$ cat config.mk
export PLATFORM = ihp-sg13g2
export DESIGN_NAME = dmem_mmio_bus
export DESIGN_NICKNAME = d
export VERILOG_FILES = /design/src/rtl/dmem_mmio_bus.sv
export SDC_FILE = /design/constraint.sdc
export NUM_CORES = 2
export LEC_CHECK = 0
export ABC_AREA = 0
export BUFFER_PORTS_ARGS = -buffer_cell sg13g2_buf_2
export CORE_MARGIN = 20
export CORE_UTILIZATION = 45
export CTS_CLUSTER_SIZE = 6
export DETAILED_ROUTE_END_ITERATION = 12
export PLACE_DENSITY_LB_ADDON = 0.08
export SYNTH_ARGS = -nofsm -noshare
export SYNTH_HDL_FRONTEND = slang
export SYNTH_SLANG_ARGS = --single-unit
$ cat constraint.sdc
create_clock -name clk -period 1.7 [get_ports clk]
set_input_delay 0.34 -clock clk [delete_from_list [all_inputs] [get_ports clk]]
set_output_delay 0.34 -clock clk [all_outputs]
set_load 0.1 [all_outputs]
$ cat src/rtl/dmem_mmio_bus.sv
// rtl/dmem_mmio_bus.sv - data RAM plus GPIO, timer and TX byte FIFO behind one load/store port
`timescale 1ns/1ps
module dmem_mmio_bus #(
    parameter int          RAM_WORDS  = 64,
    parameter int          FIFO_DEPTH = 4,
    parameter logic [31:0] MMIO_BASE  = 32'h0000_1000
) (
    input  logic        clk,
    input  logic        reset,
    input  logic        MemWrite,
    input  logic [31:0] ALUResult,
    input  logic [31:0] WriteData,
    output logic [31:0] ReadData,
    output logic [31:0] gpio_out,
    output logic        timer_irq,
    output logic        tx_valid,
    output logic [7:0]  tx_data,
    input  logic        tx_ready
);
    localparam int RAW = $clog2(RAM_WORDS);
    localparam int PW  = $clog2(FIFO_DEPTH);
    localparam int CW  = $clog2(FIFO_DEPTH + 1);

    logic [31:0]   ram_q [RAM_WORDS];
    logic [7:0]    fifo_q [FIFO_DEPTH];
    logic [31:0]   gpio_q, gpio_d;
    logic [31:0]   count_q, count_d;
    logic [31:0]   cmp_q, cmp_d;
    logic          flag_q, flag_d;
    logic          ovf_q, ovf_d;
    logic [PW-1:0] rd_ptr_q, rd_ptr_d, wr_ptr_q, wr_ptr_d;
    logic [CW-1:0] cnt_q, cnt_d;

    // RAM wins any overlap; the MMIO window is six consecutive words from MMIO_BASE
    logic        is_ram, mmio_hit;
    logic [29:0] off;
    assign is_ram   = ALUResult < 32'(RAM_WORDS * 4);
    assign off      = ALUResult[31:2] - MMIO_BASE[31:2];
    assign mmio_hit = !is_ram && (off < 30'd6);

    logic wr_gpio, wr_cnt, wr_cmp, wr_stat, wr_txd, wr_txs;
    assign wr_gpio = MemWrite && mmio_hit && (off[2:0] == 3'd0);
    assign wr_cnt  = MemWrite && mmio_hit && (off[2:0] == 3'd1);
    assign wr_cmp  = MemWrite && mmio_hit && (off[2:0] == 3'd2);
    assign wr_stat = MemWrite && mmio_hit && (off[2:0] == 3'd3);
    assign wr_txd  = MemWrite && mmio_hit && (off[2:0] == 3'd4);
    assign wr_txs  = MemWrite && mmio_hit && (off[2:0] == 3'd5);

    logic full, empty, pop, push, ovf_set;
    assign empty   = (cnt_q == '0);
    assign full    = (cnt_q == CW'(FIFO_DEPTH));
    assign pop     = !empty && tx_ready;
    assign push    = wr_txd && (!full || pop);
    assign ovf_set = wr_txd && full && !pop;

    logic [31:0] tx_status;
    assign tx_status = {26'd0, ovf_q, 3'(cnt_q), empty, full};

    always_comb begin
        gpio_d   = wr_gpio ? WriteData : gpio_q;
        count_d  = wr_cnt ? WriteData : count_q + 32'd1;
        cmp_d    = wr_cmp ? WriteData : cmp_q;
        // a match on this edge beats a software clear
        flag_d   = (count_q == cmp_q) ? 1'b1 : ((wr_stat && WriteData[0]) ? 1'b0 : flag_q);
        ovf_d    = ovf_set ? 1'b1 : ((wr_txs && WriteData[5]) ? 1'b0 : ovf_q);
        rd_ptr_d = pop  ? rd_ptr_q + PW'(1) : rd_ptr_q;
        wr_ptr_d = push ? wr_ptr_q + PW'(1) : wr_ptr_q;
        cnt_d    = cnt_q;
        if (push && !pop)      cnt_d = cnt_q + CW'(1);
        else if (pop && !push) cnt_d = cnt_q - CW'(1);
    end

    always_ff @(posedge clk) begin
        if (reset) begin
            gpio_q   <= '0;
            count_q  <= '0;
            cmp_q    <= 32'hFFFF_FFFF;
            flag_q   <= 1'b0;
            ovf_q    <= 1'b0;
            rd_ptr_q <= '0;
            wr_ptr_q <= '0;
            cnt_q    <= '0;
        end else begin
            gpio_q   <= gpio_d;
            count_q  <= count_d;
            cmp_q    <= cmp_d;
            flag_q   <= flag_d;
            ovf_q    <= ovf_d;
            rd_ptr_q <= rd_ptr_d;
            wr_ptr_q <= wr_ptr_d;
            cnt_q    <= cnt_d;
        end
    end

    // storage arrays are not reset; RAM keeps its contents across reset
    always_ff @(posedge clk) begin
        if (!reset && MemWrite && is_ram) ram_q[ALUResult[RAW+1:2]] <= WriteData;
        if (!reset && push)               fifo_q[wr_ptr_q] <= WriteData[7:0];
    end

    always_comb begin
        ReadData = '0;
        if (is_ram) begin
            ReadData = ram_q[ALUResult[RAW+1:2]];
        end else if (mmio_hit) begin
            case (off[2:0])
                3'd0:    ReadData = gpio_q;
                3'd1:    ReadData = count_q;
                3'd2:    ReadData = cmp_q;
                3'd3:    ReadData = {31'd0, flag_q};
                3'd5:    ReadData = tx_status;
                default: ReadData = '0;
            endcase
        end
    end

    assign gpio_out  = gpio_q;
    assign timer_irq = flag_q;
    assign tx_valid  = !empty;
    assign tx_data   = empty ? 8'h00 : fifo_q[rd_ptr_q];
endmodule

Yosys cells after proc, flatten, opt, wreduce, memory -nomap -nowiden
Memories as Yosys holds them, arrays and structs flattened. A register that Yosys moved wholly into a read port is not among the register bits.
Index checks and enable logic that the tools add are counted.
{ "word_totals": {"register_bits": 105, "ram_bits": 2080, "word_cells": 73, "memories": 2} }
{ "memory_table": {"columns": ["name", "depth", "width", "rd", "rd_clocked_by_memory_dff", "write_ports", "line", "text"], "rows": [
  ["ram_q", 64, 32, 1, 0, 1, "24", "logic [31:0] ram_q [RAM_WORDS];"],
  ["fifo_q", 4, 8, 1, 1, 1, "25", "logic [7:0] fifo_q [FIFO_DEPTH];"]
]} }
{ "classes": {"addsub": 6, "order_cmp": 2, "n_eq_ne": 7, "muxes": 17, "reduce_logical": 31} }
{ "ops": {"columns": ["op", "count"], "rows": [
  ["32-bit one-hot mux with 5 select lines", 1],
  ["32-bit two-way mux", 3],
  ["32-bit by 1-bit adder with 32-bit output, second input constant", 1],
  ["32-bit == test", 1],
  ["32-bit by 9-bit less-than comparator with 1-bit output, second input constant", 1],
  ["30-bit by 3-bit less-than comparator with 1-bit output, second input constant", 1],
  ["30-bit by 11-bit subtractor with 30-bit output, second input constant", 1],
  ["1-bit logical AND", 19],
  ["3-bit == test, second input constant", 3],
  ["1-bit two-way mux", 8],
  ["8-bit two-way mux", 1],
  ["3-bit by 2-bit == test with 1-bit output, second input constant", 2],
  ["1-bit logical NOT", 6],
  ["3-bit logical NOT", 2],
  ["3-bit two-way mux", 2],
  ["2-bit nonzero test", 3],
  ["2-bit by 1-bit adder with 2-bit output, second input constant", 2],
  ["2-bit two-way mux", 2],
  ["3-bit by 1-bit adder with 3-bit output, second input constant", 1],
  ["3-bit by 1-bit == test with 1-bit output, second input constant", 1],
  ["3-bit by 1-bit subtractor with 3-bit output, second input constant", 1],
  ["1-bit logical OR", 1]
]} }

Logic depth before layout (Yosys ltp)
{ "depth": {"word_depth": 10, "mapped_depth": 13, "depth_no_buf": 7} }

Worst setup path after synthesis
No wires, ideal clock.
{ "synth_path": {"path_kind": "input port to output port", "start": "input ALUResult[3]", "end": "output ReadData[25]", "arrival_time_ps": 2245, "required_time_ps": 1360, "path_slack_ps": -885, "cell_stages": 9, "cell_sequence": "buf_8 buf_8 buf_8 buf_4 buf_4 mux4_1 a221oi_1 or3_1 nand4_1"} }
{ "synth_between": {"elab_chain_len": 5} }
{ "synth_lines": {"columns": ["element", "line", "text"], "rows": [
  ["start: declaration", "11", "input logic [31:0] ALUResult,"],
  ["30-bit by 11-bit subtractor with 30-bit output or 32-bit by 9-bit less-than comparator with 1-bit output (tied branches)", "38, 37", null],
  ["30-bit by 3-bit less-than comparator with 1-bit output (tied with other cells)", "39", "assign mmio_hit = !is_ram && (off < 30'd6);"],
  ["1-bit logical AND or 32-bit one-hot mux with 5 select lines (tied branches)", "39, 106", null],
  ["32-bit two-way mux", "105", "end else if (mmio_hit) begin"],
  ["32-bit two-way mux *", "103", "if (is_ram) begin"],
  ["end: declaration", "13", "output logic [31:0] ReadData,"]
]} }
Mark *: on every way between the ends. The rest lies on a longest branch, timed or not.

Worst setup path in the final report
{ "layout_path": {"start": "input ALUResult[2]", "end": "output ReadData[4]"} }
Same word-level chain as after synthesis.

==> out/results.txt <==
Routed wl Metal4 = 13.8 mm
Simple-gate share of the synthesized area = 0.0404
Unrepaired setup endpoints after global routing = true
Clk_skew = 0.00667 ns
Initial antenna violation count = 17
Compound-Gate Fraction of Synth Area = 0.0309
TritonCTS Sinks = 2187
Layout cell share with drive strength beyond 1 = 0.177
PwrDens = 528 nW/um^2
Worst r2r dst = count_q[23]$_SDFF_PP0_
Starting DRT DRC Count = 3941
Final hold violations = 0
Cells after Synth = 7314
Netlist cell types = 40
Routed WL per cell = 45.2 um
Flops & latches, synth = 2187
P&R area growth vs syn = 31.1%
# IOs = 142
CTS root buf = buf_16
Vias in the first global route = 75.0k
Layout fillers = 20.2k
Top-area cell type share of the netlist area = 0.558
Worst Setup Slack, final = -1.36 ns
Post-detail-place hpwl = 404 mm
CORE AREA = 425000 um^2
Final max-slew violation count = 0
Mapped Area = 192000 um^2
Top cells by count, synth = mux2_1 (2233), dfrbpq_1 (2187), mux4_1 (442), buf_1 (329), o21ai_1 (229)
Num CTS Buffers = 446
Critical Path AT = 2.72 ns
Mean number of vias per cell = 6.13
Status = finished, violations left
Total number of vias = 70.0k
CP most frequent cell = buf_16
Design area = 252000 um^2
Hold path start = WriteData[16]
Placed cell area = 226000 um^2
First-pass DRT Iterations = 5
Clock Latency Late Sink = 0.48 ns
WP buf/inv = 8
Worst Hold Path Cells = 2
GRT Total Usage = 0.134
Fin nets = 11.5k
Mean post-synth cell area = 26.3 um^2
# DRC = 0
VDD IR max = 0.0234 V
Failing checks = max-fanout violations, negative setup slack
Max Cap Viol = 0
Peak Freq = 0.327 GHz
Tcrit/Tclk final = 1.80
Tapcells = 0
Leakage = 13000 nW
Worst-path clk slew = 0.02 ns
Chip width = 694 um
CTS tree = built
Slew at the pin closest to its max-slew limit = 0.720 ns
Metal3 wire length = 244 mm
Biggest cell delay along the critical path = 0.56 ns
Reg-to-Reg Start = count_q[0]$_SDFF_PP0_
Highest metal used = Metal5
First-pass GRT wire length = 708 mm
Final count of negative-setup-slack endpoints = 1679
Largest net degree at the start of global routing = 17
Starting Density = 0.452
Flop2flop setup slack = 0.03 ns
H-tree levels = 6
Synth area leader = dfrbpq_1
Hold crit path type = in2reg
Post-Route WL = 516 mm
Type of origin of the critical path = primary input
Yosys Warn Count = 1
Multiplexer area fraction after synthesis = 0.298
Critical path class = in2out
Die area = 481000 um^2
CP Capture Type = output pin
Antenna-violating nets left = 0
Sequential area share after synthesis = 0.558
# port buffers = 139
Standard-cell row count = 172
Largest family of logic cells by synthesized area = multiplexers
Crit-path slowest cell = nand4_1
RD Place Congestion = 0.486
Sink of the worst hold path = ram_q[22][16]$_DFFE_PP_
CP Data Required Time = 1.36 ns
Final min period = 3.06 ns
Pins over their fanout limit = 1
Max FO, Critical Path = 7
Maximum clock path buffer count = 4
Most frequent cell after synthesis = mux2_1
Critical Path, Cell by Cell = buf_16, buf_8, buf_8, buf_16, buf_16, mux4_1, a22oi_1, nand4_1, buf_4, o21ai_1, buf_8, a21oi_2, buf_16
XOR/XNOR Fraction of Synth Area = 0.00491
Worst slew margin = 0.713
DP Worst Slack = -1.81 ns
Largest cells by area after synthesis = dfrbpq_1 (56%), mux2_1 (21%), mux4_1 (8.8%)
Chip height = 694 um
Remaining Overflow, GRT = 0
FF-to-FF path depth = 8
Final TNS setup = -144.43 ns
Top FF cell, synth = dfrbpq_1
Wl on Metal2 = 257 mm
Crit path max-delay family = buffers and inverters
## state kept, by name (all words and copies together) (netlist names), named ones only
signal,count
timer_irq,1
count_q,32
ram_q,2048
rd_ptr_q,2
fifo_q,32
ovf_q,1
cnt_q,3
cmp_q,32
gpio_out,32
wr_ptr_q,2
## what timing repair did
item / CTS / global route
endpoints found under the setup margin: 894 / 1146
setup buffers: 69 / 36
resized for setup: 371 / 146
hold endpoints to repair: 9 / 0
pin swaps: 128 / 107
hold buffers: 5 / 0
## cells by family after synthesis
logic type | Yosys count
AOI/OAI and AO/OA | 588
buffers and inverters | 922
other | 1
xor gates and xnor gates | 65
muxes | 2675
and+or+nand+nor | 876
DFF | 2187
## how the worst max path moves through the flow
stage,from,to,slack (ns),depth (start not counted)
after global placement,ALUResult[5],ReadData[28],-1.80,16
after detailed placement,ALUResult[5],ReadData[28],-1.81,16
after floorplan,ALUResult[3],ReadData[23],-0.70,10
after CTS,ram_q[53][28]$_DFFE_PP_,ReadData[28],-1.64,9
after global routing,ram_q[37][28]$_DFFE_PP_,ReadData[28],-1.73,9
final,ALUResult[2],ReadData[4],-1.36,13
## placed cells by master (no fill, tap or decap), types with 8 or more instances in the layout
master    instances
a21o_1            9
a21oi_1         100
a21oi_2          32
a221oi_1         50
a22oi_1         166
and2_1           43
and3_1            8
buf_1           985
buf_16          663
buf_2           421
buf_4           264
buf_8           481
dfrbpq_1       2174
dfrbpq_2         13
inv_1             9
mux2_1         2227
mux4_1          442
nand2_1         182
nand2_2          31
nand2b_1        121
nand3_1          79
nand4_1          51
nor2_1          129
nor2_2           60
nor2b_1          63
nor2b_2          10
nor3_1           27
nor3_2            9
nor4_1            8
nor4_2           13
o21ai_1         229
or2_1            12
tiehi          2187
xnor2_1          43
xor2_1           22
## report_power, final
| part | internal [W] | switching (W) |
|---|---|---|
| sequential | 0.0697 | 0.00000308 |
| combinational | 0.00249 | 0.00299 |
| clock | 0.0397 | 0.0182 |
## layout make-up
| type | count | area [um^2] | share of cell area |
|---|---|---|---|
| Sequential cell | 2187 | 107000 | 0.425 |
| Timing Repair Buffer | 2353 | 35200 | 0.140 |
| Tie cell | 2187 | 15900 | 0.0630 |
| Antenna cell | 1 | 5.44 | 0.0000216 |
| Clock buffer | 466 | 21100 | 0.0838 |
| Multi-Input combinational cell | 4204 | 72500 | 0.288 |
| Inverter | 13 | 81.6 | 0.000324 |
## metrics by stage
step | instances | total power [W] | utilization | hold WS [ns]
floorplan | 9500 | 0.0734 | - | 0.281
global placement | 10859 | 0.0751 | 0.532 | 0.295
detailed placement | 10863 | 0.0751 | 0.532 | 0.307
CTS | 11387 | 0.133 | 0.590 | 0.0116
global route | 11410 | 0.135 | 0.593 | 0.0235
finish | 11411 | 0.133 | 0.593 | 0.201
## per-layer routing
layer	GRT usage	vias to the layer above
Metal5	0.000410	-
Metal4	0.00330	36
Metal3	0.233	1319
Metal2	0.306	33757
Metal1	-	34842
No activity file was read; power rests on OpenSTA's default activity.
